This run uses the ASAP7 PDK with modified .lib files. The gates' delay, capacitance and power values were changed, so the results differ from those of the original ASAP7. The other PDK files (.lef, .gds, wire RC) are unchanged.

## config.mk

```make
export PLATFORM = asap7
export DESIGN_NAME = rgb_led_sequencer
export DESIGN_NICKNAME = d
export VERILOG_FILES = /design/src/rtl/rgb_led_pkg.sv /design/src/rtl/button_debounce.sv /design/src/rtl/rgb_led_sequencer.sv
export SDC_FILE = /design/constraint.sdc
export NUM_CORES = 1
export LEC_CHECK = 0
export BUFFER_PORTS_ARGS = -buffer_cell BUFx2_ASAP7_75t_R
export CAP_MARGIN = 20
export CELL_PAD_IN_SITES_DETAIL_PLACEMENT = 0
export CELL_PAD_IN_SITES_GLOBAL_PLACEMENT = 1
export CORE_MARGIN = 1.5
export CORE_UTILIZATION = 45
export CORNER = TC
export CTS_CLUSTER_DIAMETER = 40
export DETAILED_ROUTE_END_ITERATION = 7
export PLACE_DENSITY_LB_ADDON = 0.15
export SLEW_MARGIN = 20
export SYNTH_ARGS = -nofsm -noshare
export SYNTH_HDL_FRONTEND = slang
export SYNTH_SLANG_ARGS = --single-unit
export TC_NLDM_LIB_FILES = /design/modified/asap7sc7p5t_AO_RVT_TT_nldm_211120.lib /design/modified/asap7sc7p5t_INVBUF_RVT_TT_nldm_220122.lib /design/modified/asap7sc7p5t_OA_RVT_TT_nldm_211120.lib /design/modified/asap7sc7p5t_SIMPLE_RVT_TT_nldm_211120.lib /design/modified/asap7sc7p5t_SEQ_RVT_TT_nldm_220123.lib
```

## constraint.sdc

```tcl
# times in ps, capacitances in fF
create_clock -name clk -period 549 [get_ports clk]
set_input_delay 109.8 -clock clk [delete_from_list [all_inputs] [get_ports clk]]
set_output_delay 109.8 -clock clk [all_outputs]
set_load 1 [all_outputs]
```

## src/rtl/rgb_led_pkg.sv

```systemverilog
// Shared constants for the on-board RGB LED: active-low colour codes,
// display mode encoding and the rainbow palette lookup.
package rgb_led_pkg;

    localparam int unsigned LED_W   = 3;
    localparam int unsigned MODE_W  = 2;
    localparam int unsigned INDEX_W = 3;

    // Active-low codes, bit order {red, blue, green}
    localparam logic [LED_W-1:0] LED_RED     = 3'b011;
    localparam logic [LED_W-1:0] LED_YELLOW  = 3'b010;
    localparam logic [LED_W-1:0] LED_GREEN   = 3'b110;
    localparam logic [LED_W-1:0] LED_CYAN    = 3'b100;
    localparam logic [LED_W-1:0] LED_BLUE    = 3'b101;
    localparam logic [LED_W-1:0] LED_MAGENTA = 3'b001;
    localparam logic [LED_W-1:0] LED_WHITE   = 3'b000;
    localparam logic [LED_W-1:0] LED_OFF     = 3'b111;

    localparam logic [MODE_W-1:0] MODE_RAINBOW = 2'd0;
    localparam logic [MODE_W-1:0] MODE_BLINK   = 2'd1;
    localparam logic [MODE_W-1:0] MODE_SOLID   = 2'd2;
    localparam logic [MODE_W-1:0] MODE_OFF     = 2'd3;

    localparam logic [INDEX_W-1:0] INDEX_LAST = 3'd5;

    function automatic logic [LED_W-1:0] palette(input logic [INDEX_W-1:0] index);
        logic [LED_W-1:0] code;
        case (index)
            3'd0:    code = LED_RED;
            3'd1:    code = LED_YELLOW;
            3'd2:    code = LED_GREEN;
            3'd3:    code = LED_CYAN;
            3'd4:    code = LED_BLUE;
            3'd5:    code = LED_MAGENTA;
            default: code = LED_OFF;
        endcase
        return code;
    endfunction

endpackage

```

## src/rtl/button_debounce.sv

```systemverilog
// Active-low push-button conditioner: two-flop synchronizer, stability counter
// and a single-cycle press pulse on the debounced falling edge.
module button_debounce #(
    parameter int unsigned DEBOUNCE_CYCLES = 240_000
) (
    input  logic clk,
    input  logic rst,
    input  logic button_b,
    output logic press_c
);

    localparam int unsigned CNT_W = $clog2(DEBOUNCE_CYCLES + 1);
    localparam logic [CNT_W-1:0] CNT_LAST = CNT_W'(DEBOUNCE_CYCLES - 1);

    logic             sync_1;
    logic             sync_2;
    logic             level;
    logic [CNT_W-1:0] cnt;
    logic             differ_c;
    logic             settle_c;

    // The level flips on the last of DEBOUNCE_CYCLES consecutive disagreeing samples
    assign differ_c = (sync_2 != level);
    assign settle_c = differ_c && (cnt == CNT_LAST);
    assign press_c  = settle_c && level;

    always_ff @(posedge clk) begin
        if (rst) begin
            sync_1 <= 1'b1;
            sync_2 <= 1'b1;
            level  <= 1'b1;
            cnt    <= '0;
        end else begin
            sync_1 <= button_b;
            sync_2 <= sync_1;
            if (!differ_c) begin
                cnt <= '0;
            end else if (settle_c) begin
                cnt   <= '0;
                level <= sync_2;
            end else begin
                cnt <= cnt + CNT_W'(1);
            end
        end
    end

endmodule

```

## src/rtl/rgb_led_sequencer.sv

```systemverilog
// Tang Nano RGB LED driver: button-stepped mode FSM (rainbow, blink, solid, off)
// with a shared step timer pacing colour changes and blinking.
module rgb_led_sequencer
    import rgb_led_pkg::*;
#(
    parameter int unsigned STEP_CYCLES     = 12_000_000,
    parameter int unsigned DEBOUNCE_CYCLES = 240_000
) (
    input  logic              clk,
    input  logic              rst,
    input  logic              button_b,
    output logic [LED_W-1:0]  led,
    output logic [MODE_W-1:0] mode,
    output logic              step_strobe
);

    localparam int unsigned STEP_W = $clog2(STEP_CYCLES);
    localparam logic [STEP_W-1:0] STEP_LAST = STEP_W'(STEP_CYCLES - 1);

    logic                press_c;
    logic                strobe_c;
    logic [STEP_W-1:0]   step_cnt;
    logic [STEP_W-1:0]   step_cnt_next;
    logic [MODE_W-1:0]   mode_next;
    logic [INDEX_W-1:0]  index;
    logic [INDEX_W-1:0]  index_next;
    logic                phase;
    logic                phase_next;
    logic [LED_W-1:0]    led_next;

    button_debounce #(
        .DEBOUNCE_CYCLES(DEBOUNCE_CYCLES)
    ) u_button (
        .clk     (clk),
        .rst     (rst),
        .button_b(button_b),
        .press_c (press_c)
    );

    assign strobe_c = (step_cnt == STEP_LAST);

    // Next-state: a press outranks a coincident strobe and restarts the step
    always_comb begin
        mode_next     = mode;
        index_next    = index;
        phase_next    = phase;
        step_cnt_next = step_cnt + STEP_W'(1);
        if (press_c) begin
            step_cnt_next = '0;
            phase_next    = 1'b1;
            case (mode)
                MODE_RAINBOW: mode_next = MODE_BLINK;
                MODE_BLINK:   mode_next = MODE_SOLID;
                MODE_SOLID:   mode_next = MODE_OFF;
                default:      mode_next = MODE_RAINBOW;
            endcase
        end else if (strobe_c) begin
            step_cnt_next = '0;
            case (mode)
                MODE_RAINBOW: index_next = (index == INDEX_LAST) ? '0 : index + INDEX_W'(1);
                MODE_BLINK:   phase_next = !phase;
                default:      ;
            endcase
        end
    end

    // Output colour from the current registered state
    always_comb begin
        led_next = LED_OFF;
        case (mode)
            MODE_RAINBOW: led_next = palette(index);
            MODE_BLINK:   led_next = phase ? palette(index) : LED_OFF;
            MODE_SOLID:   led_next = palette(index);
            default:      led_next = LED_OFF;
        endcase
    end

    always_ff @(posedge clk) begin
        if (rst) begin
            mode        <= MODE_RAINBOW;
            index       <= '0;
            phase       <= 1'b1;
            step_cnt    <= '0;
            step_strobe <= 1'b0;
            led         <= LED_OFF;
        end else begin
            mode        <= mode_next;
            index       <= index_next;
            phase       <= phase_next;
            step_cnt    <= step_cnt_next;
            step_strobe <= strobe_c;
            led         <= led_next;
        end
    end

endmodule

```

## asap7_excerpts/config.mk

```make
# From asap7/config.mk (excerpt)
# The design's config.mk overrides what is set with ?=.
export DONT_USE_CELLS          = *x1p*_ASAP7* *xp*_ASAP7*
export DONT_USE_CELLS          += SDF* ICG*
export IO_PLACER_H             ?= M4
export IO_PLACER_V             ?= M5
export MIN_ROUTING_LAYER       ?= M2
export MIN_CLK_ROUTING_LAYER   ?= M4
export MAX_ROUTING_LAYER       ?= M7
```

## asap7_excerpts/tech.lef

```lef
# From asap7/lef/asap7_tech_1x_201209.lef (excerpt)
LAYER M2
  TYPE ROUTING ;
  DIRECTION HORIZONTAL ;
  WIDTH 0.018 ;
  PITCH 0.045 0.036 ;
END M2
LAYER M3
  TYPE ROUTING ;
  DIRECTION VERTICAL ;
  PITCH 0.036 ;
  WIDTH 0.018 ;
END M3
LAYER M4
  TYPE ROUTING ;
  DIRECTION HORIZONTAL ;
  PITCH 0.048 ;
  WIDTH 0.024 ;
END M4
LAYER M5
  TYPE ROUTING ;
  DIRECTION VERTICAL ;
  PITCH 0.048 ;
  WIDTH 0.024 ;
END M5
LAYER M6
  TYPE ROUTING ;
  DIRECTION HORIZONTAL ;
  PITCH 0.064 ;
  WIDTH 0.032 ;
END M6
LAYER M7
  TYPE ROUTING ;
  DIRECTION VERTICAL ;
  PITCH 0.064 ;
  WIDTH 0.032 ;
  TYPE ROUTING ;
  DIRECTION VERTICAL ;
END M7
# From asap7/lef/asap7sc7p5t_28_R_1x_220121a.lef (excerpt)
SITE asap7sc7p5t
  CLASS CORE ;
  SIZE 0.054 BY 0.270 ;
END asap7sc7p5t
```

## asap7_excerpts/setRC.tcl

```tcl
# From asap7/setRC.tcl (excerpt)
# Resistance in kohm and capacitance in fF, per um of wire. Final timing uses extracted values instead.
set_layer_rc -layer M2 -resistance 4.62311E-02 -capacitance 1.84542E-01
set_layer_rc -layer M3 -resistance 3.63251E-02 -capacitance 1.53955E-01
set_layer_rc -layer M4 -resistance 2.03083E-02 -capacitance 1.89434E-01
set_layer_rc -layer M5 -resistance 1.93005E-02 -capacitance 1.71593E-01
set_layer_rc -layer M6 -resistance 1.18619E-02 -capacitance 1.76146E-01
set_layer_rc -layer M7 -resistance 1.25311E-02 -capacitance 1.47030E-01
set_wire_rc -signal -resistance 3.23151E-02 -capacitance 1.73323E-01
set_wire_rc -clock -resistance 5.13971E-02 -capacitance 1.44549E-01
```

## asap7_excerpts/modified/cells.lib

```liberty
/* modified .lib: these are not the original PDK's values */
/* Excerpt of the modified library that the flow read. It holds, for a selection of cell families,
   the type with the most instances after synthesis (run 1). It also covers part of the worst setup
   path after synthesis (run 1). Delay tables are given for some arcs of that path, cut to the rows
   and columns near its slews and loads. Where several tables fit an arc's edges, the slowest sets
   its delay; tables that set no delay on this path are left out. Further tables are examples, with
   their first few index points only. All files have the units and conditions of the first. Other
   cells, attributes and tables are omitted. */
/* /design/modified/asap7sc7p5t_AO_RVT_TT_nldm_211120.lib (modified) */
library (asap7sc7p5t_AO_RVT_TT_nldm_211120) {
  delay_model : table_lookup;
  capacitive_load_unit (1,ff);
  leakage_power_unit : "1pW";
  time_unit : "1ps";
  voltage_unit : "1V";
  input_threshold_pct_fall : 50;
  input_threshold_pct_rise : 50;
  nom_voltage : 0.7;
  output_threshold_pct_fall : 50;
  output_threshold_pct_rise : 50;
  slew_lower_threshold_pct_fall : 10;
  slew_lower_threshold_pct_rise : 10;
  slew_upper_threshold_pct_fall : 90;
  slew_upper_threshold_pct_rise : 90;
  lu_table_template (delay_template_7x7_x1) {
    variable_1 : input_net_transition;
    variable_2 : total_output_net_capacitance;
  }
  cell (AO21x1_ASAP7_75t_R) {
    area : 0.08748;
    leakage_power () {
      value : 163.8;
    }
    pin (Y) {
      direction : output;
      function : "(A1 * A2) + (B)";
      timing () {
        related_pin : "A1";
        timing_sense : positive_unate;
        timing_type : combinational;
        cell_rise (delay_template_7x7_x1) {
          index_1 ("5, 10");
          index_2 ("0.72, 1.44, 2.88");
          values ( \
            "18.1748, 21.742, 28.2241", \
            "19.3824, 22.9479, 29.4241" \
          );
        }
      }
    }
    pin (A1) {
      direction : input;
      capacitance : 0.478181;
    }
    pin (A2) {
      direction : input;
      capacitance : 0.490217;
    }
    pin (B) {
      direction : input;
      capacitance : 0.490834;
    }
  }
}
/* /design/modified/asap7sc7p5t_INVBUF_RVT_TT_nldm_220122.lib (modified) */
library (asap7sc7p5t_INVBUF_RVT_TT_nldm_211120) {
  lu_table_template (delay_template_7x7_x1) {
    variable_1 : input_net_transition;
    variable_2 : total_output_net_capacitance;
  }
  cell (BUFx6f_ASAP7_75t_R) {
    area : 0.1458;
    leakage_power () {
      value : 793.988;
    }
    pin (Y) {
      direction : output;
      function : "A";
      timing () {
        related_pin : "A";
        timing_sense : positive_unate;
        timing_type : combinational;
        cell_fall (delay_template_7x7_x1) {
          index_1 ("10, 20, 40");
          index_2 ("2.88, 5.76");
          values ( \
            "30.5964, 34.4896", \
            "36.7805, 40.6185", \
            "47.1835, 51.212" \
          );
        }
      }
    }
    pin (A) {
      direction : input;
      capacitance : 1.1307;
    }
  }
  cell (INVx1_ASAP7_75t_R) {
    area : 0.04374;
    leakage_power () {
      value : 97.2017;
    }
    pin (Y) {
      direction : output;
      function : "!A";
      timing () {
        related_pin : "A";
        timing_sense : negative_unate;
        timing_type : combinational;
        cell_rise (delay_template_7x7_x1) {
          index_1 ("5, 10");
          index_2 ("0.72, 1.44, 2.88");
          values ( \
            "10.4989, 14.9587, 23.6748", \
            "13.223, 17.6562, 26.3156" \
          );
        }
      }
    }
    pin (A) {
      direction : input;
      capacitance : 0.564134;
    }
  }
}
/* /design/modified/asap7sc7p5t_OA_RVT_TT_nldm_211120.lib (modified) */
library (asap7sc7p5t_OA_RVT_TT_nldm_211120) {
  lu_table_template (delay_template_7x7_x1) {
    variable_1 : input_net_transition;
    variable_2 : total_output_net_capacitance;
  }
  cell (OA211x2_ASAP7_75t_R) {
    area : 0.11664;
    pin (Y) {
      direction : output;
      function : "(A1 * B * C) + (A2 * B * C)";
      timing () {
        related_pin : "B";
        timing_sense : positive_unate;
        timing_type : combinational;
        when : "(A1 * !A2 * C)";
        cell_rise (delay_template_7x7_x1) {
          index_1 ("20, 40, 80");
          index_2 ("1.44, 2.88");
          values ( \
            "47.6602, 54.1186", \
            "55.0293, 61.3687", \
            "65.4052, 72.0659" \
          );
        }
      }
    }
    pin (A1) {
      direction : input;
      capacitance : 0.527139;
    }
    pin (A2) {
      direction : input;
      capacitance : 0.558261;
    }
    pin (B) {
      direction : input;
      capacitance : 0.425317;
    }
    pin (C) {
      direction : input;
      capacitance : 0.43681;
    }
  }
  cell (OAI21x1_ASAP7_75t_R) {
    area : 0.11664;
    leakage_power () {
      value : 260.558;
    }
    pin (Y) {
      direction : output;
      function : "(!A1 * !A2) + (!B)";
    }
    pin (A1) {
      direction : input;
      capacitance : 1.20139;
    }
    pin (A2) {
      direction : input;
      capacitance : 1.0287;
    }
    pin (B) {
      direction : input;
      capacitance : 1.35075;
    }
  }
}
/* /design/modified/asap7sc7p5t_SIMPLE_RVT_TT_nldm_211120.lib (modified) */
library (asap7sc7p5t_SIMPLE_RVT_TT_nldm_211120) {
  lu_table_template (delay_template_7x7_x1) {
    variable_1 : input_net_transition;
    variable_2 : total_output_net_capacitance;
  }
  power_lut_template (power_template_7x7_x1) {
    variable_1 : input_transition_time;
    variable_2 : total_output_net_capacitance;
  }
  cell (AND3x1_ASAP7_75t_R) {
    area : 0.08748;
    leakage_power () {
      value : 133.003;
    }
    pin (Y) {
      direction : output;
      function : "(A * B * C)";
      timing () {
        related_pin : "A";
        timing_sense : positive_unate;
        timing_type : combinational;
        cell_rise (delay_template_7x7_x1) {
          index_1 ("5, 10, 20");
          index_2 ("0.72, 1.44, 2.88");
          values ( \
            "23.2174, 27.2267, 34.0835", \
            "24.5909, 28.6504, 35.4284", \
            "27.629, 31.5718, 38.4165" \
          );
        }
      }
      internal_power () {
        related_pin : "C";
        rise_power (power_template_7x7_x1) {
          index_1 ("5, 10");
          index_2 ("0.72, 1.44");
          values ( \
            "0.0490364, 0.0511754", \
            "0.0474239, 0.0494649" \
          );
        }
      }
    }
    pin (A) {
      direction : input;
      capacitance : 0.619243;
    }
    pin (B) {
      direction : input;
      capacitance : 0.580666;
    }
    pin (C) {
      direction : input;
      capacitance : 0.579904;
    }
  }
  cell (NAND2x1_ASAP7_75t_R) {
    area : 0.08748;
    leakage_power () {
      value : 160.574;
    }
    pin (Y) {
      direction : output;
      function : "(!A) + (!B)";
      timing () {
        related_pin : "A";
        timing_sense : negative_unate;
        timing_type : combinational;
        cell_rise (delay_template_7x7_x1) {
          index_1 ("5, 10, 20");
          index_2 ("0.72, 1.44");
          values ( \
            "15.5657, 20.0119", \
            "18.1387, 22.731", \
            "23.626, 28.1318" \
          );
        }
      }
      internal_power () {
        related_pin : "B";
        rise_power (power_template_7x7_x1) {
          index_1 ("5, 10, 20");
          index_2 ("0.72, 1.44");
          values ( \
            "0.14736, 0.153222", \
            "0.141563, 0.146156", \
            "0.135828, 0.139322" \
          );
        }
      }
    }
    pin (A) {
      direction : input;
      capacitance : 1.0694;
    }
    pin (B) {
      direction : input;
      capacitance : 1.06956;
    }
  }
  cell (NOR2x1_ASAP7_75t_R) {
    area : 0.08748;
    leakage_power () {
      value : 201.054;
    }
    pin (Y) {
      direction : output;
      function : "(!A * !B)";
      timing () {
        related_pin : "A";
        timing_sense : negative_unate;
        timing_type : combinational;
        cell_rise (delay_template_7x7_x1) {
          index_1 ("5, 10");
          index_2 ("0.72, 1.44, 2.88");
          values ( \
            "16.3332, 21.2707, 30.9977", \
            "18.9793, 23.9558, 33.7333" \
          );
        }
      }
    }
    pin (A) {
      direction : input;
      capacitance : 1.09148;
    }
    pin (B) {
      direction : input;
      capacitance : 1.10873;
    }
  }
  cell (OR3x1_ASAP7_75t_R) {
    area : 0.08748;
    leakage_power () {
      value : 192.634;
    }
    pin (Y) {
      direction : output;
      function : "(A) + (B) + (C)";
    }
    pin (A) {
      direction : input;
      capacitance : 0.520528;
    }
    pin (B) {
      direction : input;
      capacitance : 0.486695;
    }
    pin (C) {
      direction : input;
      capacitance : 0.486946;
    }
  }
  cell (OR5x1_ASAP7_75t_R) {
    area : 0.11664;
    pin (Y) {
      direction : output;
      function : "(A) + (B) + (C) + (D) + (E)";
      timing () {
        related_pin : "E";
        timing_sense : positive_unate;
        timing_type : combinational;
        cell_fall (delay_template_7x7_x1) {
          index_1 ("40, 80");
          index_2 ("1.44, 2.88");
          values ( \
            "69.1078, 78.0494", \
            "75.1732, 84.2396" \
          );
        }
      }
    }
    pin (A) {
      direction : input;
      capacitance : 0.454662;
    }
    pin (B) {
      direction : input;
      capacitance : 0.413307;
    }
    pin (C) {
      direction : input;
      capacitance : 0.411845;
    }
    pin (D) {
      direction : input;
      capacitance : 0.4124;
    }
    pin (E) {
      direction : input;
      capacitance : 0.445231;
    }
  }
  cell (XOR2x2_ASAP7_75t_R) {
    area : 0.16038;
    leakage_power () {
      value : 416.373;
    }
    pin (Y) {
      direction : output;
      function : "(A * !B) + (!A * B)";
      timing () {
        related_pin : "A";
        timing_sense : positive_unate;
        timing_type : combinational;
        when : "!B";
        cell_rise (delay_template_7x7_x1) {
          index_1 ("5, 10");
          index_2 ("1.44, 2.88, 5.76");
          values ( \
            "23.9652, 28.0296, 34.9953", \
            "25.2202, 29.2818, 36.2474" \
          );
        }
      }
    }
    pin (A) {
      direction : input;
      capacitance : 0.985296;
    }
    pin (B) {
      direction : input;
      capacitance : 1.04007;
    }
  }
}
/* /design/modified/asap7sc7p5t_SEQ_RVT_TT_nldm_220123.lib (modified) */
library (asap7sc7p5t_SEQ_RVT_TT_nldm_220123) {
  lu_table_template (delay_template_7x7) {
    variable_1 : input_net_transition;
    variable_2 : total_output_net_capacitance;
  }
  power_lut_template (passive_power_template_7x1) {
    variable_1 : input_transition_time;
  }
  cell (DFFHQNx1_ASAP7_75t_R) {
    area : 0.2916;
    leakage_power () {
      value : 581.235;
    }
    pin (QN) {
      direction : output;
      function : "IQN";
      timing () {
        related_pin : "CLK";
        timing_sense : non_unate;
        timing_type : rising_edge;
        cell_fall (delay_template_7x7) {
          index_1 ("5, 10");
          index_2 ("2.88, 5.76");
          values ( \
            "67.1972, 81.3632", \
            "69.1787, 83.3452" \
          );
        }
      }
    }
    pin (CLK) {
      direction : input;
      capacitance : 0.569683;
      internal_power () {
        when : "(!D * !QN)";
        fall_power (passive_power_template_7x1) {
          index_1 ("5, 10, 20");
          values ( \
            "0.4935, 0.490548, 0.485475" \
          );
        }
      }
    }
    pin (D) {
      direction : input;
      capacitance : 0.670586;
    }
    ff (IQN,IQNN) {
      clocked_on : "CLK";
      next_state : "!D";
    }
  }
}
```

# results with the modified .lib
-- Word-level counts from Yosys, hierarchy flattened
Cells that the tools add are included.
- bits in latches: 0
- RAM bits: 0
- register bits after elaboration: 55
- memories kept: 0
- word-level logic and storage cells: 42
- memory bits (read-only): 0
- input bits: 3
- magnitude comparators: 0
- reductions and logical operators: 12
- bitwise gates (word level): 2
- multiplexer cells: 5
- div/mod/pow operators: 0
- shifts and indexed selects: 0
- equal/unequal tests: 10
- $add $sub $neg: 3
- multiply operators: 0
- operators by type and width (operator ; number):
    adder 24 x 1 -> 24 bit (second input constant) ; 1
    == test 24 bit (second input constant) ; 1
    adder 18 x 1 -> 18 bit (second input constant) ; 1
    == test 18 bit (second input constant) ; 1
    case mux 3 bit (6 select lines) ; 1
    == test 3 x 2 -> 1 bit (second input constant) ; 2
    == test 3 bit (second input constant) ; 2
    two-way mux 3 bit ; 2
    case mux 2 bit (3 select lines) ; 1
    case mux 3 bit (2 select lines) ; 1
    OR reduction 3 bit ; 2
    AND reduction 2 bit ; 2
    OR reduction 2 bit ; 2
    adder 3 x 1 -> 3 bit (second input constant) ; 1
    == test 3 x 1 -> 1 bit (second input constant) ; 1
    zero test 3 bit ; 1
    AND reduction 3 bit ; 1
    == test 2 x 1 -> 1 bit (second input constant) ; 1
    == test 2 bit (second input constant) ; 1
    logical AND 1 bit ; 2
    zero test 2 bit ; 1
    inverter 1 bit ; 2
    zero test 1 bit ; 1
    inequality test 1 bit ; 1

-- Longest topological paths before layout
Gate-level depths: netlist (run 1).
- word-level depth: 5
- depth in mapped cells: 8

-- Modules after synthesis
A second synthesis (run 1) with hierarchy kept.
- cells, all modules: 287
- area total of the unflattened synthesis: 38.929 um^2
- by module, submodules not included (module ; cells each ; sequential area each (um^2) ; area each (um^2) ; times used):
    rgb_led_sequencer ; 170 ; 9.914 ; 22.934 ; 1
    button_debounce ; 117 ; 6.124 ; 15.994 ; 1

-- Worst setup path after synthesis (run 1)
Ideal clock, no wire load.
- path type: register to register
- start: register u_button.cnt[0]
- end: register u_button.cnt[17]
- data arrival time: 396.8 ps
- required time: 524.8 ps
- path slack: 128.0 ps
- clock period less this slack: 421.0 ps
- setup time: 24.2 ps
- cell stages (with the launch flop): 7
- cell sequence: DFFHQNx1 > OR5x1 > BUFx6f > OR5x1 > OR5x1 > OAI21x1 > OA211x2
- cells in the longest elaborated chain, start to end: 3
- elaborated cells between the ends (all ways): 4
- classes of those cells: add/sub: 1; eq/ne: 1; reduce/logical: 2
- RTL lines (element ; RTL line ; source):
    start: declaration ; button_debounce.sv:18 ; logic [CNT_W-1:0] cnt;
    start signal: assignment ; button_debounce.sv:42 ; cnt <= cnt + CNT_W'(1);
    parallel branches: the longest is 3 deep, another holds adder 18 x 1 -> 18 bit ; n/a ;
Several ways; the timed one is not identified.
A chain may end at the register's enable or synchronous reset.

-- Final worst setup path (run 1)
- start: register u_button.cnt[0]
- end: register step_cnt[16]
- cells in the longest elaborated chain, start to end: 4
- RTL lines (element ; RTL line ; source):
    == test 18 bit ; button_debounce.sv:24 ; assign settle_c = differ_c && (cnt == CNT_LAST);
    logical AND 1 bit ; button_debounce.sv:24 ;
    logical AND 1 bit ; button_debounce.sv:25 ; assign press_c = settle_c && level;
    OR reduction 3 bit (no line) ; n/a ;
    end signal: assignment ; rgb_led_sequencer.sv:90 ; step_cnt <= step_cnt_next;
    end: declaration ; rgb_led_sequencer.sv:22 ; logic [STEP_W-1:0] step_cnt;
No other way between the ends.

-- Cells and area after synthesis (run 1), for the excerpt's cell types
- cells by type (library cell ; number ; area of all instances (um^2)):
    DFFHQNx1 ; 55 ; 16.038
    AND3x1 ; 38 ; 3.324
    NAND2x1 ; 34 ; 2.974
    OR3x1 ; 21 ; 1.837
    INVx1 ; 17 ; 0.744
    OAI21x1 ; 7 ; 0.816
    OR5x1 ; 6 ; 0.700
    AO21x1 ; 6 ; 0.525
    NOR2x1 ; 6 ; 0.525
    XOR2x2 ; 5 ; 0.802
    BUFx6f ; 4 ; 0.583
    OA211x2 ; 2 ; 0.233
    other types (13) ; 55 ; 5.788
    all cells ; 256 ; 34.890

-- Worst setup path after synthesis (run 1), arc by arc
Ideal clock, no wire load.
- path type: register to register
- launch clock arrival: 0.0 ps
- arcs (library cell ; pins ; edges ; input transition (ps) ; fanout ; output load (fF) ; cell delay (ps)):
    DFFHQNx1 ; CLK -> QN ; rise -> fall ; 0.0 ; 5 ; 3.76 ; 69.6
    OR5x1 ; A -> Y ; fall -> fall ; 46.2 ; 1 ; 1.13 ; 60.2
    BUFx6f ; A -> Y ; fall -> fall ; 24.0 ; 7 ; 4.60 ; 41.2
    OR5x1 ; D -> Y ; fall -> fall ; 17.7 ; 6 ; 3.53 ; 76.1
    OR5x1 ; E -> Y ; fall -> fall ; 44.2 ; 3 ; 2.63 ; 77.1
    OAI21x1 ; A2 -> Y ; fall -> rise ; 36.9 ; 1 ; 0.43 ; 24.6
    OA211x2 ; B -> Y ; rise -> rise ; 30.2 ; 1 ; 0.67 ; 48.0
- data arrival time: 396.8 ps
- required time: 524.8 ps
- path slack: 128.0 ps

# results with the modified .lib
==> results of run 1 <==
-- power by group through the flow --
stage	combinational, mW	clock [mW]	sequential [mW]
after floorplan	0.00361	0	0.107
after global placement	0.00408	0	0.107
after detailed placement	0.00411	0	0.107
after CTS	0.00411	0.0519	0.104
after global routing	0.00434	0.0554	0.104
final	0.00403	0.0495	0.103
-- placed cells by master, fill, tap and decap left out --
master / count
DFFHQNx1: 55
AND3x1: 38
NAND2x1: 34
OR3x1: 21
INVx1: 19
OR4x1: 13
BUFx2: 13
OR2x2: 11
AND2x2: 8
OAI21x1: 7
OR5x1: 6
NOR2x1: 6
AO21x1: 6
XOR2x2: 5
XNOR2x2: 4
AND5x1: 4
AND4x1: 3
NAND3x1: 2
OA211x2: 2
AOI21x1: 2
OA21x2: 2
AND3x2: 1
OA31x2: 1
INVx3: 1
BUFx3: 1
-- layout make-up --
class                   instances  area, sq um  area share [%]
clock buffers                   5        0.365           0.983
clock inverters                 3        0.160           0.433
inverters                      17        0.744            2.01
multi-input cells             176         17.2            46.5
flip-flops and latches         55         16.0            43.3
well taps                      64         1.87            5.04
repair buffers                  9        0.671            1.81
-- kinds of logic after synthesis --
family / count (synthesis) / synth area share (%)
flip-flops: 55 / 46.0
AND/OR/NAND/NOR: 147 / 38.8
XOR/XNOR: 9 / 4.14
AO/OA/AOI/OAI: 20 / 6.39
buffers and inverters: 25 / 4.68
-- worst max-delay path: cells and delay by family (launching register included) --
kind	cells	cell delay (ps)
AOI/OAI and AO/OA	1	91
DFF	1	96
and+or+nand+nor	4	278
-- stage by stage --
stage          util, %  setup slack, ps  hold slack (ps)  power (mW)  instance area [sq um]
3_5_place_dp      48.3             94.9             59.0       0.111                   36.5
2_1_floorplan        -              128             58.4       0.111                   34.9
6_report          49.0             83.4             23.5       0.157                   37.1
4_1_cts           49.0             81.7             17.8       0.160                   37.1
5_1_grt           49.0             68.0             10.8       0.164                   37.1
3_3_place_gp      48.3             96.9             58.7       0.111                   36.5
-- final timing paths --
path	from	end	slack, ps	cells past startpoint
worst max-delay path	u_button.cnt[0]	step_cnt[16]	83	5
worst min-delay path	button_b	u_button.sync_1	23	2
worst max register to register	u_button.cnt[0]	step_cnt[16]	83	5
worst min register to register	u_button.sync_1	u_button.sync_2	50	1
-- registers in the layout, indices dropped and copies added, names as in the netlist --
signal	flops
index	3
led	3
mode	2
phase	1
step_cnt	24
step_strobe	1
u_button.cnt	18
u_button.level	1
u_button.sync_1	1
u_button.sync_2	1
-- metal layers --
layer / wire (um) / up-vias / GRT usage, %
M1: - / 905 / -
M2: 245 / 1133 / 11.8
M3: 209 / 54 / 8.00
M4: 26 / 7 / 1.50
M5: 7 / 0 / 1.25
M6: 0 / 0 / 0
M7: 0 / - / 0
==> flow_summary.ini, run 1 <==
[pwr]
p_seq_share_pct = 65.9
switching_power_uw = 43.1
power.density_nw_per_um2 = 4230
clkPwrFrac_pct = 31.6
p_leak_nw = 63.5
peakVddDrop_v = 0.00135
p_int_uw = 114
p_comb_share_pct = 2.6
switching_share_pct = 27.5

[clock_tree]
cts_htree_levels = 2
clk_latency_ps = 110
cts_root_buffer = BUFx2
cts_tree = built
cts_buffer_depth = 2
clock_sinks = 55
cts-buffers-inserted = 5
postCtsSetupRepairBufs = 0
post_cts_resized = 0
cts.hold.buffers_added = 0
clk_pin_slew_ps = 88

[worst_setup_path]
critical-path-max-stage-delay_ps = 96
cp_max_fo = 23
cp.required_ps = 661
endpoint_kind = register
cp_slowest_cell = DFFHQNx1
cp_cell_sequence = OR5x1 > OR3x1 > OR4x1 > AND3x2 > OA211x2
timing_worst_setup_path_type = reg -> reg
cp.arrival_ps = 577
cp-start-kind = register

[floorplanning]
fp.dieH_um = 11.8
dieArea_sq_um = 139
chipWidth_um = 11.8
io_pins = 9
core_sq_um = 75.6
placement_rows = 32
start_util_pct = 46.2

[global_route]
grt_start_max_net_pins = 24
grt_pass1_vias = 1959
track_usage_pct = 4.59
gr-total-overflow = 0
grt_pass1_wl_um = 857

[detailed_routing]
drtPass1Iterations = 3
drc = 0
wl_per_cell_um = 1.49
drt-total-wl_um = 489
first_iter_violations = 59
via_per_inst = 6.38
via_count = 2099
ant_nets = 0

[timing]
setup_viol = 0
finalMaxSlewViolations = 0
clock_skew_ps = 12.7
hold_viol = 0
rsz0062_at_grt = no
tightest_slew_ps = 112
setup_tns_ps = 0
min_period_ps = 466
relSlewSlack_pct = 65.1
period_share_pct = 84.8
fmax_mhz = 2150

[place]
hpwl_um = 349
numPortBuffers = 8
gp_congestion = 0.505
place_inst = 321

[logic_synthesis]
synth_commonest_cells = DFFHQNx1, AND3x1, NAND2x1
synth_cell_types = 25
synth_top_flop_cell = DFFHQNx1
syn-cell-area_sq_um = 34.9
synth_largest_area_cell = DFFHQNx1
syn_nets = 259
ys_ff_latch = 55
syn_inst = 256
yosys-top-cells-area = DFFHQNx1, AND3x1, NAND2x1, OR3x1, OR4x1
yosysWarnings = 1
syn_avg_cell_area_sq_um = 0.136
ys_seq_area_share_pct = 46.0
synth_most_common_cell = DFFHQNx1
async_flop_share_pct = 0
synth_top_area_share_pct = 46.0

[finish]
drive_gt1_share_pct = 18.5
antenna_cells = 0
fill_cells = 423
nets = 267
areaGrowthSynthToFinish_pct = 6.23
stdcell_count = 329

[status]
status = complete, no violations

[min_path]
hp-class = in -> reg

[job]
drv_cap = 0
No activity file was read; power rests on OpenSTA's default activity.
==> inputs of run 2 (changes only) <==
--- a/config.mk
+++ b/config.mk
@@ -5,6 +5,7 @@
 export SDC_FILE = /design/constraint.sdc
 export NUM_CORES = 1
 export LEC_CHECK = 0
+export ABC_AREA = 1
 export BUFFER_PORTS_ARGS = -buffer_cell BUFx2_ASAP7_75t_R
 export CAP_MARGIN = 20
 export CELL_PAD_IN_SITES_DETAIL_PLACEMENT = 0
==> constraint.sdc (replaced) <==
# times in ps, capacitances in fF
create_clock -name clk -period 450 [get_ports clk]
set_input_delay 90 -clock clk [delete_from_list [all_inputs] [get_ports clk]]
set_output_delay 90 -clock clk [all_outputs]
set_load 1 [all_outputs]
# results with the modified .lib
==> run 2 against run 1 <==
Compared with the run above:
- clock power grew 42%
- via count grew 21%
- largest power group unchanged
- flip-flop and latch count is the same
- largest cell class unchanged
- global-route usage grew 0.10 points
==> flow_summary.ini, run 2 <==
[worst_setup_path]
timing.rr.end = step_cnt[11]
regToRegStartpoint = u_button.cnt[0]
cp.arrival_ps = 485
r2r_slack_ps = 60
cp-start-kind = register
cp_max_fo = 12
timing_worst_setup_path_type = reg -> reg
cp.required_ps = 545
r2r.worst_path.cells = 6
endpoint_kind = register

[global_route]
grt_pass1_wl_mm = 1.04
grt_pass1_vias = 2408
gr-total-overflow = 0
track_usage_pct = 4.69
grt_start_max_net_pins = 16

[detailed_routing]
drc = 0
via_count = 2530
wl_per_cell_um = 1.41
drtPass1Iterations = 2
via_per_inst = 6.04
drt-total-wl_um = 591
first_iter_violations = 26
ant_nets = 0

[min_path]
hp-class = in -> reg
min-delay-start = rst
hold_depth = 3
hold-path-endpoint = u_button.sync_2

[clock_tree]
clk_latency_ps = 111
clk_pin_slew_ps = 92
cts_buffer_depth = 2
cts-buffers-inserted = 5
cts_tree = built
clock_sinks = 55
post_cts_resized = 0
cts_root_buffer = BUFx2
cts.hold.buffers_added = 1
cts_htree_levels = 2
postCtsSetupRepairBufs = 0

[finish]
reg_top3 = step_cnt x24, u_button.cnt x18
largest_reg_flops = 24
nets = 352
stdcell_count = 419
drive_gt1_share_pct = 27.8
utilization_pct = 49.9
largest-register = step_cnt
areaGrowthSynthToFinish_pct = 6.62
layout_commonest_cell = INVx1
antenna_cells = 0
final_cell_mix = INVx1, DFFHQNx1, AND3x1

[logic_synthesis]
synth_cell_types = 30
async_flop_share_pct = 0
synth_most_common_cell = INVx1
synth_commonest_cells = INVx1, DFFHQNx1, AND3x1
syn_nets = 339
syn-cell-area_sq_um = 43.0
yosysWarnings = 1
yosys-top-cells-area = DFFHQNx1, AND3x1, AND2x2, INVx1, NOR2x1
synth_largest_area_cell = DFFHQNx1
ys_ff_latch = 55
syn_inst = 336
syn_avg_cell_area_sq_um = 0.128
synth_top_flop_cell = DFFHQNx1
synth_top_area_share_pct = 37.3
ys_seq_area_share_pct = 37.3

[floorplanning]
fp.dieH_um = 12.8
start_util_pct = 46.8
io_pins = 9
dieArea_sq_um = 163
placement_rows = 35
core_sq_um = 91.9
chipWidth_um = 12.8

[timing]
postLayoutSetupSlackWorst_ps = 60.1
relSlewSlack_pct = 65.9
finalMaxSlewViolations = 0
tightest_slew_ps = 109
fmax_mhz = 2560
setup_tns_ps = 0
min_period_ps = 390
hold_viol = 0
clock_skew_ps = 12.0
holdWs_ps = 24.8
setup_viol = 0
period_share_pct = 86.6
rsz0062_at_grt = no

[pwr]
switching_power_uw = 55.0
p_seq_share_pct = 62.0
peakVddDrop_v = 0.00157
switching_share_pct = 27.1
power.density_nw_per_um2 = 4430
p_int_uw = 148
clkPwrFrac_pct = 34.6
p_leak_nw = 77.1
p_comb_share_pct = 3.4

[job]
drv_cap = 0

[place]
gp_congestion = 0.517
hpwl_um = 459
place_inst = 411
post-place-ws_ps = 76.8
numPortBuffers = 8

[status]
status = complete, no violations
-- run 2: cells by family after synthesis --
logic type / count (synthesis) / synth area share (%)
flip-flops: 55 / 37.3
buffers and inverters: 65 / 7.84
XOR/XNOR: 14 / 5.23
AO/OA/AOI/OAI: 48 / 12.9
AND/OR/NAND/NOR: 154 / 36.7
-- run 2: area by class of cell --
type                       instances  area, sq um
fill                             503         46.1
tap                               70         2.04
multi-input combinational        216         23.5
inverter                          60         2.70
clock buffer                       6        0.569
sequential                        55         16.0
timing repair buffer              11        0.831
clock inverter                     1       0.0729
-- run 2: worst max-delay path, cell delays in order (launching register included) --
cell	delay, ps
DFFHQNx1	92
NOR2x2	48
AND3x1	51
AND3x2	38
AOI21x1	53
AND2x4	53
AND3x4	34
-- run 2: worst max-delay path by stage --
| stage | startpoint | endpoint | slack (ps) |
|---|---|---|---|
| 3_5_place_dp | u_button.cnt[0] | step_cnt[16] | 77 |
| 5_1_grt | u_button.cnt[0] | step_cnt[11] | 46 |
| 3_3_place_gp | u_button.cnt[0] | step_cnt[16] | 80 |
| 6_report | u_button.cnt[0] | step_cnt[11] | 60 |
| 4_1_cts | u_button.cnt[0] | step_cnt[3] | 61 |
| 2_1_floorplan | u_button.cnt[13] | step_cnt[8] | 96 |
-- run 2: power groups by stage --
| stage | logic (mW) | clock network [mW] | registers, mW |
|---|---|---|---|
| floorplan | 0.00632 | 0 | 0.131 |
| global placement | 0.00675 | 0 | 0.131 |
| detailed placement | 0.00679 | 0 | 0.131 |
| CTS | 0.00695 | 0.0718 | 0.126 |
| global route | 0.00733 | 0.0758 | 0.126 |
| finish | 0.00686 | 0.0701 | 0.126 |
-- run 2: per-layer routing --
metal / GRT usage (%) / part of all wire (%) / wire length [um] / vias up
M1: - / - / - / 1104
M2: 11.2 / 47 / 278 / 1356
M3: 9.19 / 47 / 277 / 60
M4: 1.33 / 4.4 / 26 / 10
M5: 1.02 / 1.4 / 8 / 0
M6: 0 / 0 / 0 / 0
M7: 0 / 0 / 0 / -
-- run 2: stage by stage --
step,cell area [sq um],total power [mW]
final,45.8,0.203
after CTS,45.8,0.205
after floorplan,43.0,0.137
after detailed placement,45.1,0.137
after global placement,45.1,0.137
after global routing,45.8,0.209
